**src/rtl/cu33_pkg.sv**
```systemverilog
// Shared defaults and fetch FSM encoding for the IFM fetch slice.
package cu33_pkg;

  localparam int IFM_DW = 8;
  localparam int IFM_AW = 12;
  localparam int IFM_LW = 7;

  typedef enum logic [1:0] {
    ST_IDLE  = 2'd0,
    ST_FETCH = 2'd1,
    ST_DRAIN = 2'd2,
    ST_DONE  = 2'd3
  } fetch_state_e;

endpackage

```
**src/rtl/ifm_fetch_if.sv**
```systemverilog
// Job control, SRAM read port and IFM column output of the fetch block.
interface ifm_fetch_if
  import cu33_pkg::*;
#(
  parameter int DW = IFM_DW,
  parameter int AW = IFM_AW,
  parameter int LW = IFM_LW
) ();

  logic                 start;
  logic [AW-1:0]        cfg_base;
  logic [LW-1:0]        cfg_w;
  logic [LW-1:0]        cfg_h;
  logic                 stall;
  logic                 sram_en;
  logic [AW-1:0]        sram_addr;
  logic signed [DW-1:0] sram_rdata;
  logic signed [DW-1:0] ifm_row0;
  logic signed [DW-1:0] ifm_row1;
  logic signed [DW-1:0] ifm_row2;
  logic                 ifm_read;
  logic                 win_valid;
  logic                 busy;
  logic                 done;

  // Fetch block side.
  modport master (
    input  start, cfg_base, cfg_w, cfg_h, stall, sram_rdata,
    output sram_en, sram_addr, ifm_row0, ifm_row1, ifm_row2,
           ifm_read, win_valid, busy, done
  );

  // Controller / SRAM / consumer side.
  modport slave (
    output start, cfg_base, cfg_w, cfg_h, stall, sram_rdata,
    input  sram_en, sram_addr, ifm_row0, ifm_row1, ifm_row2,
           ifm_read, win_valid, busy, done
  );

endinterface

```
**src/rtl/ifm_addr_gen.sv**
```systemverilog
// Walks the 3-row band column by column; addresses come from running
// pointers (row start, k*W offset) so no multiplier is needed.
module ifm_addr_gen
  import cu33_pkg::*;
#(
  parameter int AW = IFM_AW,
  parameter int LW = IFM_LW
) (
  input  logic          clk,
  input  logic          rstn,
  input  logic          load,
  input  logic          adv,
  input  logic [AW-1:0] base,
  input  logic [LW-1:0] w,
  input  logic [LW-1:0] h,
  output logic [AW-1:0] addr,
  output logic [1:0]    k,
  output logic [LW-1:0] col,
  output logic          last
);

  logic [AW-1:0] row_ptr_r;
  logic [AW-1:0] koff_r;
  logic [LW-1:0] row_r;
  logic [LW-1:0] col_r;
  logic [1:0]    k_r;
  logic [AW-1:0] w_ext_s;
  logic          col_end_s;

  assign w_ext_s   = AW'(w);
  assign col_end_s = (col_r == (w - LW'(1)));
  assign addr      = row_ptr_r + koff_r + AW'(col_r);
  assign k         = k_r;
  assign col       = col_r;
  assign last      = (row_r == (h - LW'(3))) && col_end_s && (k_r == 2'd2);

  // Counter and pointer update: k fastest, then column, then band row.
  always_ff @(posedge clk or negedge rstn) begin
    if (!rstn) begin
      row_ptr_r <= '0;
      koff_r    <= '0;
      row_r     <= '0;
      col_r     <= '0;
      k_r       <= 2'd0;
    end else if (load) begin
      row_ptr_r <= base;
      koff_r    <= '0;
      row_r     <= '0;
      col_r     <= '0;
      k_r       <= 2'd0;
    end else if (adv) begin
      if (k_r == 2'd2) begin
        k_r    <= 2'd0;
        koff_r <= '0;
        if (col_end_s) begin
          col_r     <= '0;
          row_r     <= row_r + LW'(1);
          row_ptr_r <= row_ptr_r + w_ext_s;
        end else begin
          col_r <= col_r + LW'(1);
        end
      end else begin
        k_r    <= k_r + 2'd1;
        koff_r <= koff_r + w_ext_s;
      end
    end
  end

endmodule

```
**src/rtl/ifm_fetch.sv**
```systemverilog
// Fetches 3-row IFM columns from SRAM and presents them as one strobed
// column per three reads, flagging when a full 3x3 window is available.
module ifm_fetch
  import cu33_pkg::*;
#(
  parameter int DW = IFM_DW,
  parameter int AW = IFM_AW,
  parameter int LW = IFM_LW
) (
  input logic         clk,
  input logic         rstn,
  ifm_fetch_if.master bus
);

  function automatic logic dims_ok(input logic [LW-1:0] w, input logic [LW-1:0] h);
    return (w >= LW'(3)) && (h >= LW'(3));
  endfunction

  fetch_state_e         state_r;
  fetch_state_e         state_nxt_s;
  logic                 load_s;
  logic                 adv_s;
  logic                 sram_en_s;
  logic [LW-1:0]        cfg_w_r;
  logic [LW-1:0]        cfg_h_r;
  logic [AW-1:0]        addr_s;
  logic [1:0]           k_s;
  logic [LW-1:0]        col_s;
  logic                 last_s;
  logic                 rd_vld_r;
  logic [1:0]           rd_k_r;
  logic                 rd_win_r;
  logic                 k2_vld_s;
  logic signed [DW-1:0] stage0_r;
  logic signed [DW-1:0] stage1_r;
  logic signed [DW-1:0] row0_r;
  logic signed [DW-1:0] row1_r;
  logic signed [DW-1:0] row2_r;
  logic                 read_r;
  logic                 win_r;
  logic                 busy_r;
  logic                 done_r;

  ifm_addr_gen #(.AW(AW), .LW(LW)) u_addr_gen (
    .clk  (clk),
    .rstn (rstn),
    .load (load_s),
    .adv  (adv_s),
    .base (bus.cfg_base),
    .w    (cfg_w_r),
    .h    (cfg_h_r),
    .addr (addr_s),
    .k    (k_s),
    .col  (col_s),
    .last (last_s)
  );

  assign k2_vld_s = rd_vld_r && (rd_k_r == 2'd2);

  // State register plus job-level status flags.
  always_ff @(posedge clk or negedge rstn) begin
    if (!rstn) begin
      state_r <= ST_IDLE;
      busy_r  <= 1'b0;
      done_r  <= 1'b0;
    end else begin
      state_r <= state_nxt_s;
      busy_r  <= (state_nxt_s != ST_IDLE);
      done_r  <= (state_r == ST_DONE);
    end
  end

  // Next-state and read-issue decode; start outside IDLE is ignored.
  always_comb begin
    state_nxt_s = state_r;
    load_s      = 1'b0;
    adv_s       = 1'b0;
    sram_en_s   = 1'b0;
    case (state_r)
      ST_IDLE: begin
        if (bus.start) begin
          load_s = 1'b1;
          if (dims_ok(bus.cfg_w, bus.cfg_h)) begin
            state_nxt_s = ST_FETCH;
          end else begin
            state_nxt_s = ST_DONE;
          end
        end else begin
          state_nxt_s = ST_IDLE;
        end
      end
      ST_FETCH: begin
        if (!bus.stall) begin
          sram_en_s = 1'b1;
          adv_s     = 1'b1;
          if (last_s) begin
            state_nxt_s = ST_DRAIN;
          end else begin
            state_nxt_s = ST_FETCH;
          end
        end else begin
          state_nxt_s = ST_FETCH;
        end
      end
      ST_DRAIN: begin
        if (k2_vld_s) begin
          state_nxt_s = ST_DONE;
        end else begin
          state_nxt_s = ST_DRAIN;
        end
      end
      ST_DONE: begin
        state_nxt_s = ST_IDLE;
      end
      default: begin
        state_nxt_s = ST_IDLE;
      end
    endcase
  end

  // Job geometry is frozen at start so mid-job cfg changes have no effect.
  always_ff @(posedge clk or negedge rstn) begin
    if (!rstn) begin
      cfg_w_r <= '0;
      cfg_h_r <= '0;
    end else if (load_s) begin
      cfg_w_r <= bus.cfg_w;
      cfg_h_r <= bus.cfg_h;
    end
  end

  // Read-return pipeline: the tag travels one cycle with the SRAM latency.
  always_ff @(posedge clk or negedge rstn) begin
    if (!rstn) begin
      rd_vld_r <= 1'b0;
      rd_k_r   <= 2'd0;
      rd_win_r <= 1'b0;
      stage0_r <= '0;
      stage1_r <= '0;
      row0_r   <= '0;
      row1_r   <= '0;
      row2_r   <= '0;
      read_r   <= 1'b0;
      win_r    <= 1'b0;
    end else begin
      rd_vld_r <= sram_en_s;
      rd_k_r   <= k_s;
      rd_win_r <= (col_s >= LW'(2));
      read_r   <= k2_vld_s;
      win_r    <= k2_vld_s && rd_win_r;
      if (rd_vld_r) begin
        case (rd_k_r)
          2'd0: stage0_r <= bus.sram_rdata;
          2'd1: stage1_r <= bus.sram_rdata;
          2'd2: begin
            row0_r <= stage0_r;
            row1_r <= stage1_r;
            row2_r <= bus.sram_rdata;
          end
          default: begin
            stage0_r <= stage0_r;
          end
        endcase
      end
    end
  end

  assign bus.sram_en   = sram_en_s;
  assign bus.sram_addr = addr_s;
  assign bus.ifm_row0  = row0_r;
  assign bus.ifm_row1  = row1_r;
  assign bus.ifm_row2  = row2_r;
  assign bus.ifm_read  = read_r;
  assign bus.win_valid = win_r;
  assign bus.busy      = busy_r;
  assign bus.done      = done_r;

endmodule
```
**src/flat_wrapper.sv**
```systemverilog
// flat-port wrapper written by rule: the top's interface ports become plain ports
module ifm_fetch_flat import cu33_pkg::*;
#(
  parameter int DW = IFM_DW,
  parameter int AW = IFM_AW,
  parameter int LW = IFM_LW
)
  (clk, rstn, bus_start, bus_cfg_base, bus_cfg_w, bus_cfg_h, bus_stall, bus_sram_rdata, bus_sram_en, bus_sram_addr, bus_ifm_row0, bus_ifm_row1, bus_ifm_row2, bus_ifm_read, bus_win_valid, bus_busy, bus_done);
  ifm_fetch_if #(.DW(DW), .AW(AW), .LW(LW)) bus_i ();
  input logic clk;
  input logic rstn;
  input wire logic [$bits(bus_i.start)-1:0] bus_start;
  input wire logic [$bits(bus_i.cfg_base)-1:0] bus_cfg_base;
  input wire logic [$bits(bus_i.cfg_w)-1:0] bus_cfg_w;
  input wire logic [$bits(bus_i.cfg_h)-1:0] bus_cfg_h;
  input wire logic [$bits(bus_i.stall)-1:0] bus_stall;
  input wire logic [$bits(bus_i.sram_rdata)-1:0] bus_sram_rdata;
  output wire logic [$bits(bus_i.sram_en)-1:0] bus_sram_en;
  output wire logic [$bits(bus_i.sram_addr)-1:0] bus_sram_addr;
  output wire logic [$bits(bus_i.ifm_row0)-1:0] bus_ifm_row0;
  output wire logic [$bits(bus_i.ifm_row1)-1:0] bus_ifm_row1;
  output wire logic [$bits(bus_i.ifm_row2)-1:0] bus_ifm_row2;
  output wire logic [$bits(bus_i.ifm_read)-1:0] bus_ifm_read;
  output wire logic [$bits(bus_i.win_valid)-1:0] bus_win_valid;
  output wire logic [$bits(bus_i.busy)-1:0] bus_busy;
  output wire logic [$bits(bus_i.done)-1:0] bus_done;
  assign bus_i.start = bus_start;
  assign bus_i.cfg_base = bus_cfg_base;
  assign bus_i.cfg_w = bus_cfg_w;
  assign bus_i.cfg_h = bus_cfg_h;
  assign bus_i.stall = bus_stall;
  assign bus_i.sram_rdata = bus_sram_rdata;
  assign bus_sram_en = bus_i.sram_en;
  assign bus_sram_addr = bus_i.sram_addr;
  assign bus_ifm_row0 = bus_i.ifm_row0;
  assign bus_ifm_row1 = bus_i.ifm_row1;
  assign bus_ifm_row2 = bus_i.ifm_row2;
  assign bus_ifm_read = bus_i.ifm_read;
  assign bus_win_valid = bus_i.win_valid;
  assign bus_busy = bus_i.busy;
  assign bus_done = bus_i.done;
  ifm_fetch #(.DW(DW), .AW(AW), .LW(LW)) u_core (.clk(clk), .rstn(rstn), .bus(bus_i));
endmodule
```
**config.mk**
```make
export PLATFORM = asap7
export DESIGN_NAME = ifm_fetch_flat
export DESIGN_NICKNAME = d
export VERILOG_FILES = /design/src/rtl/cu33_pkg.sv /design/src/rtl/ifm_fetch_if.sv /design/src/rtl/ifm_addr_gen.sv /design/src/rtl/ifm_fetch.sv /design/src/flat_wrapper.sv
export SDC_FILE = /design/constraint.sdc
export NUM_CORES = 1
export LEC_CHECK = 0
export BUFFER_PORTS_ARGS = -buffer_cell BUFx2_ASAP7_75t_R
export CAP_MARGIN = 15
export CORE_ASPECT_RATIO = 0.8
export CORE_UTILIZATION = 25
export CORNER = TC
export CTS_BUF_LIST = BUFx2_ASAP7_75t_R BUFx4_ASAP7_75t_R BUFx8_ASAP7_75t_R
export DETAILED_ROUTE_END_ITERATION = 6
export SLEW_MARGIN = 15
export SYNTH_ARGS = -nofsm -noshare
export SYNTH_HDL_FRONTEND = slang
export SYNTH_HIERARCHICAL = 1
export SYNTH_MINIMUM_KEEP_SIZE = 0
export SYNTH_SLANG_ARGS = --single-unit
```
**constraint.sdc**
```tcl
# times in ps, capacitances in fF
create_clock -name clk -period 1240 [get_ports clk]
set_input_delay 62 -clock clk [delete_from_list [all_inputs] [get_ports clk]]
set_output_delay 62 -clock clk [all_outputs]
set_load 2 [all_outputs]
```
[Yosys cells after proc, flatten, opt, wreduce, memory -nomap -nowiden]
Cells that the tools add are included.
Widths: inputs -> output; s select.
Cells by class
  $add $sub $neg: 9
  magnitude comparators: 3
  equality and inequality tests: 8
  multiplexer cells: 28
  reductions and logical operators: 16
Operators with widths (number)
  $mux 12: 7
  $mux 7: 8
  $add 12x7->12: 3
  $ge 7x2->1 const B: 3
  $add 7x1->7 const B: 2
  $eq 7x7->1: 2
  $mux 2: 7
  $add 12x12->12: 1
  $eq 2x2->1 const B: 4
  $pmux 2 s4: 1
  $reduce_and 2->1: 4
  $reduce_bool 2->1: 4
  $sub 7x1->7 const B: 1
  $sub 7x2->7 const B: 1
  $logic_and 1x1->1: 5
  $mux 1: 5
  $eq 2x1->1 const B: 2
  $logic_not 2->1: 2
  $reduce_and 3->1: 1
  $add 2x1->2 const B: 1
Storage, ports and cells
  bits in registers: 104
  input port bits: 38
  output and inout port bits: 41
  word-level logic and storage cells: 84

[Logic depth before layout (Yosys ltp)]
Gate-level depths: netlist of the first run.
  depth in word-level cells: 8
  gate-level depth with buffers: 14
  mapped depth without buffers: 13

[By module]
Netlist of the first run, hierarchy kept.
By module, submodules not included
  ifm_addr_gen: instances 1, cells each 421, area each 54.967 sq um, sequential area each 15.163 sq um
  ifm_fetch: instances 1, cells each 277, area each 41.495 sq um, sequential area each 24.261 sq um

[Worst setup path after synthesis of the first run]
Ideal clock, no wire load.
  path kind: reg2out
  from: register u_core.u_addr_gen.col_r[2] (netlist: u_core/u_addr_gen/col[2])
  to: output port bus_sram_addr[11]
  data arrival time: 433.2 ps
  setup slack: 744.8 ps
  stages on the path, launching flop included: 10
  path buffers: 0
  path through: DFFASRHQNx1 -> INVx1 -> FAx1 -> FAx1 -> MAJx2 -> AO221x1 -> OA211x2 -> OA211x2 -> AO21x1 -> XNOR2x2
Between the ends
  longest elaborated chain between the ends: 1
RTL lines
  from (decl): line ifm_addr_gen.sv:25  | logic [LW-1:0] col_r;
  from (signal assigned): line ifm_addr_gen.sv:60  | col_r <= col_r + LW'(1);
  $add 12x7->12: line ifm_addr_gen.sv:32  | assign addr = row_ptr_r + koff_r + AW'(col_r);
  to (decl): line flat_wrapper.sv:19  | output wire logic [$bits(bus_i.sram_addr)-1:0] bus_sram_addr;
No other way between the ends.

[Worst setup path after layout of the first run]
  from: register u_core.u_addr_gen.col_r[1] (netlist: u_core/u_addr_gen/col[1])
  to: output port bus_sram_addr[11]
Same word-level chain as after synthesis.

==> impl_metrics.csv, run 1 <==
group,metric,value,unit
grt,grt_pass1_vias,6091,
job,maxCapViolCount,0,
clocking,root_buffer,"BUFx8",
synth,yosys.area_share.simple,18.6,%
clocking,cts_resized,0,
route,wl_per_cell,2.14,um
power_and_ir_drop,peakVddDrop,2110,uV
setup_path,worstReg2RegEnd,"u_core/u_addr_gen/koff_r[11]",
route,drt_wl_total,2.12,mm
sta,setup_viol,0,
synth,syn_inst,698,
sta,skew,4.39,ps
sta,rsz0062_at_grt,"false",
clocking,clockBufferDepth,2,
setup_path,path_class,"reg -> out",
route,ant_nets,0,
synth,synth_xor_area_share,7.84,%
sta,slew_violations,0,
synth,synth_seq_area_share,40.9,%
finish,postLayoutCellArea,110,um2
synth,ys_seq_elements,104,
sta,slew_headroom,35.6,%
die,start_util,25.5,%
clocking,cts_tree,"done",
synth,synth_area,96.5,um2
sta,tightest_slew,206,ps
setup_path,crit_required,1178,ps
clocking,clock-sinks,104,
placement,hpwlAfterDp,1.60,mm
clocking,htree_levels,3,
setup_path,cp-start-kind,"flip-flop",
power_and_ir_drop,p_leak,69.4,nW
worst_hold_path,hold_class,"in -> async",
finish,nets,909,
clocking,cts_setup_buffers,0,
sta,tns,0,ps
sta,min_period,608,ps
sta,max_freq,1650,MHz
grt,grt_overflow_total,0,
setup_path,worstPathArrival,546,ps
grt,track_usage,5.47,%
finish,antenna_cells,0,
synth,yosysTopAreaCell,"DFFASRHQNx1",
clocking,clk_latency,59,ps
die,die_height,19.6,um
synth,synth_comb_area_leader,"simple AND/OR/NAND/NOR gates",
setup_path,crit_fanout,5,
die,die_x,24.0,um
setup_path,critPathMaxStageDelay,101,ps
synth,synth_area_leaders,"DFFASRHQNx1, INVx1, AO21x1, XNOR2x2, OA21x2",
setup_path,cp_cell_sequence,"FAx1 -> NAND2x1 -> FAx1 -> MAJx2 -> AO221x1 -> OA211x2 -> OA211x2 -> AO21x1 -> XNOR2x2 -> BUFx2",
setup_path,end_kind,"primary output",
finish,final_common_cell,"INVx1",
setup_path,r2r_slack,715,ps
route,drt-vias-per-instance,6.96,
placement,dpl-instance-area,107,um2
grt,grt_max_degree,60,
power_and_ir_drop,power.density,5230,nW/um2
setup_path,reg2reg_from,"u_core/cfg_w_r[1]",
route,drc,0,
setup_path,crit_slowest_cell,"FAx1",
finish,mostFrequentLayoutCells,"INVx1, DFFASRHQNx1, TIEHIx1",
route,drt-initial-drc-count,327,
die,core,379,um2
placement,gp_congestion,0.554,
route,firstDrtPassIters,4,
synth,synth-adder-area-share,5.00,%
die,die_area,469,um2
synth,synth_cell_types,43,
synth,synth-compound-area-share,18.0,%
synth,synth_top_area_share,40.9,%
sta,finalHoldViolCount,0,
synth,syn_avg_cell_area,0.138,um2
route,vias,6886,
synth,yosysWarnings,34,
placement,port_buffers,78,
setup_path,r2r_cells,13,
die,ioPinCount,79,
clocking,clkTransAtPathRegs,23,ps
clocking,holdBufCountCts,0,
die,rows,64,
status,status,"complete, no violations",
clocking,cts_made_buffers,9,
finish,drive_above_1_share,27.6,%
sta,post-route-period-util,49.0,%
grt,grt_pass1_wl,3.30,mm
finish,synthToLayoutAreaGrowth,14.0,%
-- critical path: cells and delay by family, from the launching register on --
family,cells,cell delay [ps]
AOI/OAI and AO/OA,4,139
DFF,1,83
and+or+nand+nor,1,40
adders and majority gates,3,176
xor gates and xnor gates,1,28
buffers and inverters,1,20
-- registers in the layout, summed over array words and instances, names as in the netlist, 2 cells and up --
| signal | flops |
|---|---|
| u_core/bus.ifm_row2 | 8 |
| u_core/u_addr_gen/row_r | 7 |
| u_core/stage0_r | 8 |
| u_core/stage1_r | 8 |
| u_core/u_addr_gen/koff_r | 12 |
| u_core/rd_k_r | 2 |
| u_core/bus.ifm_row0 | 8 |
| u_core/state_r | 2 |
| u_core/cfg_w_r | 7 |
| u_core/u_addr_gen/col | 7 |
| u_core/bus.ifm_row1 | 8 |
| u_core/u_addr_gen/k | 2 |
| u_core/u_addr_gen/row_ptr_r | 12 |
| u_core/cfg_h_r | 7 |
-- how the worst max path moves through the flow --
| stage | startpoint | end | slack, ps | cells past startpoint |
|---|---|---|---|---|
| finish | u_core/u_addr_gen/col[1] | bus_sram_addr[11] | 632 | 10 |
| global route | u_core/u_addr_gen/col[2] | bus_sram_addr[11] | 607 | 10 |
| CTS | u_core/u_addr_gen/col[1] | bus_sram_addr[11] | 631 | 10 |
| detailed placement | u_core/u_addr_gen/col[1] | bus_sram_addr[11] | 699 | 10 |
| global placement | u_core/u_addr_gen/col[1] | bus_sram_addr[11] | 705 | 10 |
| floorplan | u_core/u_addr_gen/col[2] | bus_sram_addr[11] | 745 | 9 |
-- report_power, final --
part / total (W) / switching (W) / internal (W)
clock network: 0.0000712 / 0.0000419 / 0.0000294
logic: 0.000336 / 0.000166 / 0.000170
registers: 0.000168 / 0.0000294 / 0.000139
-- Yosys cell counts --
cell type,number
AND2x2,12
AND2x4,1
AND3x1,27
AND4x1,19
AND5x1,4
AO21x1,61
AO221x1,6
AO222x2,1
AO22x1,4
AO32x1,9
AOI21x1,4
AOI221x1,1
AOI22x1,2
BUFx12f,2
BUFx2,18
BUFx3,6
BUFx4f,3
BUFx6f,5
DFFASRHQNx1,104
FAx1,14
INVx1,127
INVx2,2
INVx6,1
MAJx2,15
NAND2x1,24
NAND3x1,2
NOR2x1,35
NOR3x1,1
OA211x2,15
OA21x2,34
OA222x2,2
OA22x2,1
OA31x2,3
OAI21x1,14
OAI22x1,3
OR2x2,10
OR3x1,23
OR4x1,34
TIEHIx1,2
XNOR2x1,1
XNOR2x2,32
XOR2x1,1
XOR2x2,13
-- metrics by stage --
stage,hold WS (ps),setup slack [ps],std cells,total power [W],utilization [%]
2_1_floorplan,40.8,745,800,0.000442,-
3_5_place_dp,55.7,699,974,0.000511,28.3
4_1_cts,19.8,631,990,0.000581,29.0
3_3_place_gp,56.5,705,974,0.000508,28.3
6_report,12.1,632,990,0.000575,29.0
5_1_grt,19.0,607,990,0.000602,29.0
-- cell type report --
class / count / area, um2
Clock buffer: 9 / 1.57
Clock inverter: 7 / 1.25
Fill cell: 1755 / 269
Inverter: 130 / 5.79
Multi-Input combinational cell: 428 / 47.7
Sequential cell: 104 / 39.4
Tap cell: 128 / 3.73
Tie cell: 104 / 4.55
Timing Repair Buffer: 80 / 5.88
-- per-layer routing --
| layer | vias to the layer above | global-route usage (%) | wire length, um |
|---|---|---|---|
| M7 | - | 0 | 0 |
| M6 | 0 | 0 | 0 |
| M5 | 0 | 1.05 | 47 |
| M4 | 46 | 2.11 | 177 |
| M3 | 366 | 9.63 | 936 |
| M2 | 3945 | 14.1 | 960 |
| M1 | 2529 | - | - |
-- cell families after synthesis --
group,count (synthesis)
other,2
AOI/OAI and AO/OA,160
DFF,104
xor gates and xnor gates,47
buffers and inverters,164
and+or+nand+nor,192
adders and majority gates,29
Note: power is estimated with default switching activity, not from simulation.
==> run 2, diff against run 1 <==
Clock period 1240 ps to 574 ps, I/O delays scaled along.
==> impl_metrics.csv, run 2 (synthesized netlist as in run 1, its figures left out) <==
group,metric,value,unit
route,ant_nets,0,
sta,finalHoldViolCount,0,
power_and_ir_drop,p_leak,73.4,nW
clocking,clock-sinks,104,
power_and_ir_drop,peakVddDrop,5130,uV
die,rows,64,
clocking,clkTransAtPathRegs,22,ps
placement,gp_congestion,0.549,
setup_path,crit_fanout,5,
sta,min_period,546,ps
route,drt-vias-per-instance,6.81,
clocking,htree_levels,3,
setup_path,cp-start-kind,"flip-flop",
grt,grt_overflow_total,0,
clocking,root_buffer,"BUFx8",
die,start_util,25.5,%
route,detail_route.wirelength.m2,975,um
finish,synthToLayoutAreaGrowth,17.6,%
finish,stdcell_count,1022,
finish,postLayoutCellArea,113,um2
placement,hpwlAfterDp,1.58,mm
sta,rsz0062_at_grt,"false",
sta,tns,0,ps
sta,tightest_slew,211,ps
clocking,clockBufferDepth,2,
route,vias,6959,
sta,max_freq,1830,MHz
grt,grt_pass1_vias,6136,
route,drc,0,
setup_path,path_buf_inv,3,
sta,post-route-period-util,95.0,%
finish,nets,941,
die,die_x,24.0,um
worst_hold_path,hold_class,"in -> reg",
route,drt_wl_total,2.15,mm
setup_path,path_class,"reg -> out",
setup_path,crit_slowest_cell,"FAx1",
finish,drive_above_1_share,30.3,%
setup_path,crit_required,545,ps
die,core,379,um2
grt,grt_pass1_wl,3.35,mm
grt,track_usage,5.57,%
setup_path,critPathTopFamily,"adder cells",
sta,slew_violations,0,
placement,port_buffers,78,
placement,dpl-instance-area,107,um2
clocking,cts_made_buffers,9,
route,firstDrtPassIters,4,
die,ioPinCount,79,
clocking,clk_latency,58,ps
status,status,"complete, no violations",
sta,skew,4.61,ps
route,wl_m3,959,um
finish,reg_top3,"u_core/u_addr_gen/koff_r: 12 flops, u_core/u_addr_gen/row_ptr_r: 12 flops",
die,die_height,19.6,um
sta,setup_viol,0,
setup_path,cp_cell_sequence,"INVx1 -> FAx1 -> BUFx3 -> FAx1 -> MAJx2 -> AO221x1 -> OA211x2 -> OA211x2 -> AO21x1 -> XNOR2x2 -> BUFx2",
grt,grt_max_degree,105,
setup_path,worstPathArrival,517,ps
power_and_ir_drop,power.density,11200,nW/um2
finish,antenna_cells,0,
route,wl_per_cell,2.10,um
sta,slew_headroom,34.1,%
finish,final_common_cell,"INVx1",
route,drt-initial-drc-count,183,
finish,mostFrequentLayoutCells,"INVx1, DFFASRHQNx1, TIEHIx1",
setup_path,critPathMaxStageDelay,82,ps
job,maxCapViolCount,0,
placement,place_inst,978,
clocking,cts_tree,"done",
route,m4_length,160,um
setup_path,end_kind,"primary output",
die,die_area,469,um2
## run 2: changes by cell type in the layout (fill, tap and decap cells not counted), moves of 2 or more
cell    previous run  this run
INVx5              0         2
BUFx24             0         2
INVx8              2         0
BUFx2             77        97
BUFx3              3        12
## run 2: area by class of cell
cell class	count	area, um2
Clock inverter	6	1.31
Multi-Input combinational cell	428	47.7
Timing Repair Buffer	112	9.14
Tap cell	128	3.73
Inverter	130	5.80
Tie cell	104	4.55
Clock buffer	10	1.75
Sequential cell	104	39.4
Fill cell	1759	265
## run 2: routing by layer
layer	share of wire, %	GRT usage, %	up-vias
M1	-	-	2593
M2	45	14.5	3960
M3	45	9.95	356
M4	7.5	1.79	50
M5	2.3	1.08	0
M6	0	0	0
M7	0	0	-
## run 2: what timing repair did
action	in CTS	in global routing
resized for setup	0	1
endpoints found under the setup margin	1	1
endpoints found under the hold margin	17	15
hold buffers	17	3
pin swaps	1	4
setup buffers	2	4
## run 2: final timing paths
path	start	cells after the start	to	slack (ps)
setup / recovery	u_core/u_addr_gen/row_ptr_r[2]	11	bus_sram_addr[11]	28
hold / removal	bus_sram_rdata[6]	3	u_core/stage0_r[6]	4
setup reg to reg	u_core/cfg_w_r[1]	13	u_core/u_addr_gen/koff_r[11]	100
hold reg to reg	u_core/rd_win_r	1	u_core/bus.win_valid	54
max in group asynchronous	rstn	6	u_core/u_addr_gen/row_ptr_r[8]	470
min in group asynchronous	rstn	5	u_core/cfg_h_r[3]	21
## run 2: through the flow
stage	setup slack [ps]	hold WS, ps	total power (W)	util [%]
after floorplan	93.8	7.54	0.000954	-
after global placement	72.6	54.7	0.00110	28.4
after detailed placement	68.2	55.0	0.00110	28.4
after CTS	3.10	1.90	0.00127	29.6
after global routing	4.70	0.697	0.00133	29.9
final	28.5	4.11	0.00127	29.9
## run 2: worst min-delay path, delay by kind of cell
family / cells / cell delay, ps
buf+inv: 1 / 17
compound gates: 1 / 17
simple gates: 1 / 15
## run 2: report_power, final
part	total (W)	internal, W	switching, W
registers	0.000364	0.000299	0.0000643
logic	0.000751	0.000390	0.000361
clock network	0.000155	0.0000676	0.0000873
==> run 3, diff against run 2 <==
Settings changed: BUFFER_PORTS_ARGS -buffer_cell BUFx2_ASAP7_75t_R to -buffer_cell BUFx4_ASAP7_75t_R.
==> impl_metrics.csv, run 3 (synthesized netlist as in run 1, its figures left out) <==
group,metric,value,unit
finish,synthToLayoutAreaGrowth,19.7,%
clocking,clk_latency,59,ps
sta,slew_violations,0,
die,die_x,24.0,um
clocking,clock-sinks,104,
grt,grt_pass1_wl,3.37,mm
finish,drive_above_1_share,30.1,%
sta,max_freq,1810,MHz
clocking,cts_tree,"done",
setup_path,worstPathArrival,524,ps
finish,n_fill_cell,1705,
power_and_ir_drop,clock_power_share,10.8,%
power_and_ir_drop,p_switching,0.000512,W
die,start_util,25.5,%
route,drt_wl_total,2.19,mm
sta,skew,4.69,ps
power_and_ir_drop,p_leak,77.3,nW
route,firstDrtPassIters,4,
die,rows,64,
placement,gp_congestion,0.546,
power_and_ir_drop,peakVddDrop,4190,uV
setup_path,cp-start-kind,"flip-flop",
grt,grt_overflow_total,0,
clocking,cts_resized,0,
grt,grt_max_degree,39,
route,drc,0,
route,drt-vias-per-instance,6.85,
setup_path,crit_required,545,ps
finish,mostFrequentLayoutCells,"INVx1, DFFASRHQNx1, TIEHIx1",
sta,setup_viol,0,
setup_path,end_kind,"primary output",
finish,utilization,30.5,%
power_and_ir_drop,sw_frac_of_total,38.7,%
status,status,"complete, no violations",
setup_path,r2r_slack,80,ps
die,die_area,469,um2
sta,slew_headroom,33.9,%
sta,setup_slack,21.7,ps
power_and_ir_drop,total_power,0.00132,W
grt,track_usage,5.63,%
power_and_ir_drop,p_int,0.000810,W
sta,post-route-period-util,96.2,%
clocking,root_buffer,"BUFx8",
setup_path,crit_fanout,7,
finish,final_common_cell,"INVx1",
route,ant_nets,0,
placement,port_buffers,78,
setup_path,worstReg2RegEnd,"u_core/u_addr_gen/col[6]",
setup_path,cp-endpoint,"bus_sram_addr[11]",
route,drt-initial-drc-count,213,
die,die_height,19.6,um
setup_path,critPathLaunch,"u_core/u_addr_gen/col[5]",
setup_path,path_class,"reg -> out",
grt,grt_pass1_vias,6190,
sta,rsz0062_at_grt,"false",
clocking,htree_levels,3,
die,core,379,um2
power_and_ir_drop,seq_power_share,27.5,%
sta,tightest_slew,211,ps
sta,min_period,552,ps
clocking,cts_made_buffers,9,
die,ioPinCount,79,
finish,reg_top3,"u_core/u_addr_gen/koff_r: 12 flops, u_core/u_addr_gen/row_ptr_r: 12 flops",
power_and_ir_drop,power.density,11500,nW/um2
clocking,clockBufferDepth,2,
sta,finalHoldViolCount,0,
route,vias,6996,
worst_hold_path,hold_class,"in -> reg",
power_and_ir_drop,power_frac_comb,61.7,%
setup_path,reg2reg_from,"u_core/state_r[0]",
setup_path,r2r_cells,8,
route,wl_per_cell,2.14,um
sta,tns,0,ps
finish,nets,941,
job,maxCapViolCount,0,
clocking,clkTransAtPathRegs,21,ps
placement,dp_slack,62.6,ps
placement,hpwlAfterDp,1.67,mm
finish,antenna_cells,0,
## run 3: cell count changes in the layout (fill, tap and decap cells not counted), sizes merged
cell  delta
BUF      -1
## run 3: how the worst min path moves through the flow
stage	start	depth (start not counted)	slack [ps]	to
final	bus_cfg_base[8]	2	5	u_core/u_addr_gen/row_ptr_r[8]
after global routing	bus_cfg_base[10]	2	0.9	u_core/u_addr_gen/row_ptr_r[10]
after CTS	bus_cfg_base[8]	2	1	u_core/u_addr_gen/row_ptr_r[8]
after detailed placement	rstn	1	48	u_core/cfg_h_r[1]
after global placement	u_core/rd_win_r	1	53	u_core/bus.win_valid
after floorplan	rstn	0	8	u_core/bus.busy
## run 3: final cells by class
| cell class | instances | area, um2 | area share (%) |
|---|---|---|---|
| tap | 128 | 3.73 | 3.23 |
| timing repair buffer | 112 | 11.4 | 9.88 |
| tie | 104 | 4.55 | 3.94 |
| clock buffer | 9 | 1.57 | 1.36 |
| inverter | 130 | 5.79 | 5.01 |
| clock inverter | 6 | 1.24 | 1.07 |
| sequential | 104 | 39.4 | 34.2 |
| multi-input combinational | 428 | 47.7 | 41.3 |
## run 3: critical path, stage by stage, from the launching register on
cell	delay [ps]
DFFASRHQNx1	90
INVx1	43
FAx1	115
NAND2x1	42
MAJx2	33
OA211x2	34
OA211x2	28
AO21x1	17
XNOR2x2	35
BUFx4	27
## run 3: power groups by stage
stage          clock, W  combinational [W]  sequential [W]
2_1_floorplan         0           0.000604        0.000350
3_3_place_gp          0           0.000781        0.000368
3_5_place_dp          0           0.000786        0.000370
4_1_cts        0.000146           0.000799        0.000364
5_1_grt        0.000153           0.000856        0.000369
6_report       0.000143           0.000815        0.000364
## run 3: repair_timing
item	4_1_cts	5_1_grt
hold endpoints to repair	42	0
gates cloned	0	0
setup buffers	3	7
endpoints found under the setup margin	1	1
pin swaps	2	3
hold buffers	16	0
## run 3: metal layers
layer / vias to the layer above / track usage (%) / routed length (um)
M7: - / 0 / 0
M6: 0 / 0 / 0
M5: 0 / 1.00 / 46
M4: 48 / 1.78 / 177
M3: 414 / 9.99 / 974
M2: 3941 / 14.9 / 987
M1: 2593 / - / -
## run 3: per-stage QoR
step | cells | area, um2 | hold slack (ps)
final | 1021 | 115 | 4.63
after global routing | 1021 | 115 | 0.919
after CTS | 1014 | 115 | 1.49
after detailed placement | 980 | 111 | 48.3
after global placement | 978 | 110 | 53.5
after floorplan | 800 | 101 | 7.54
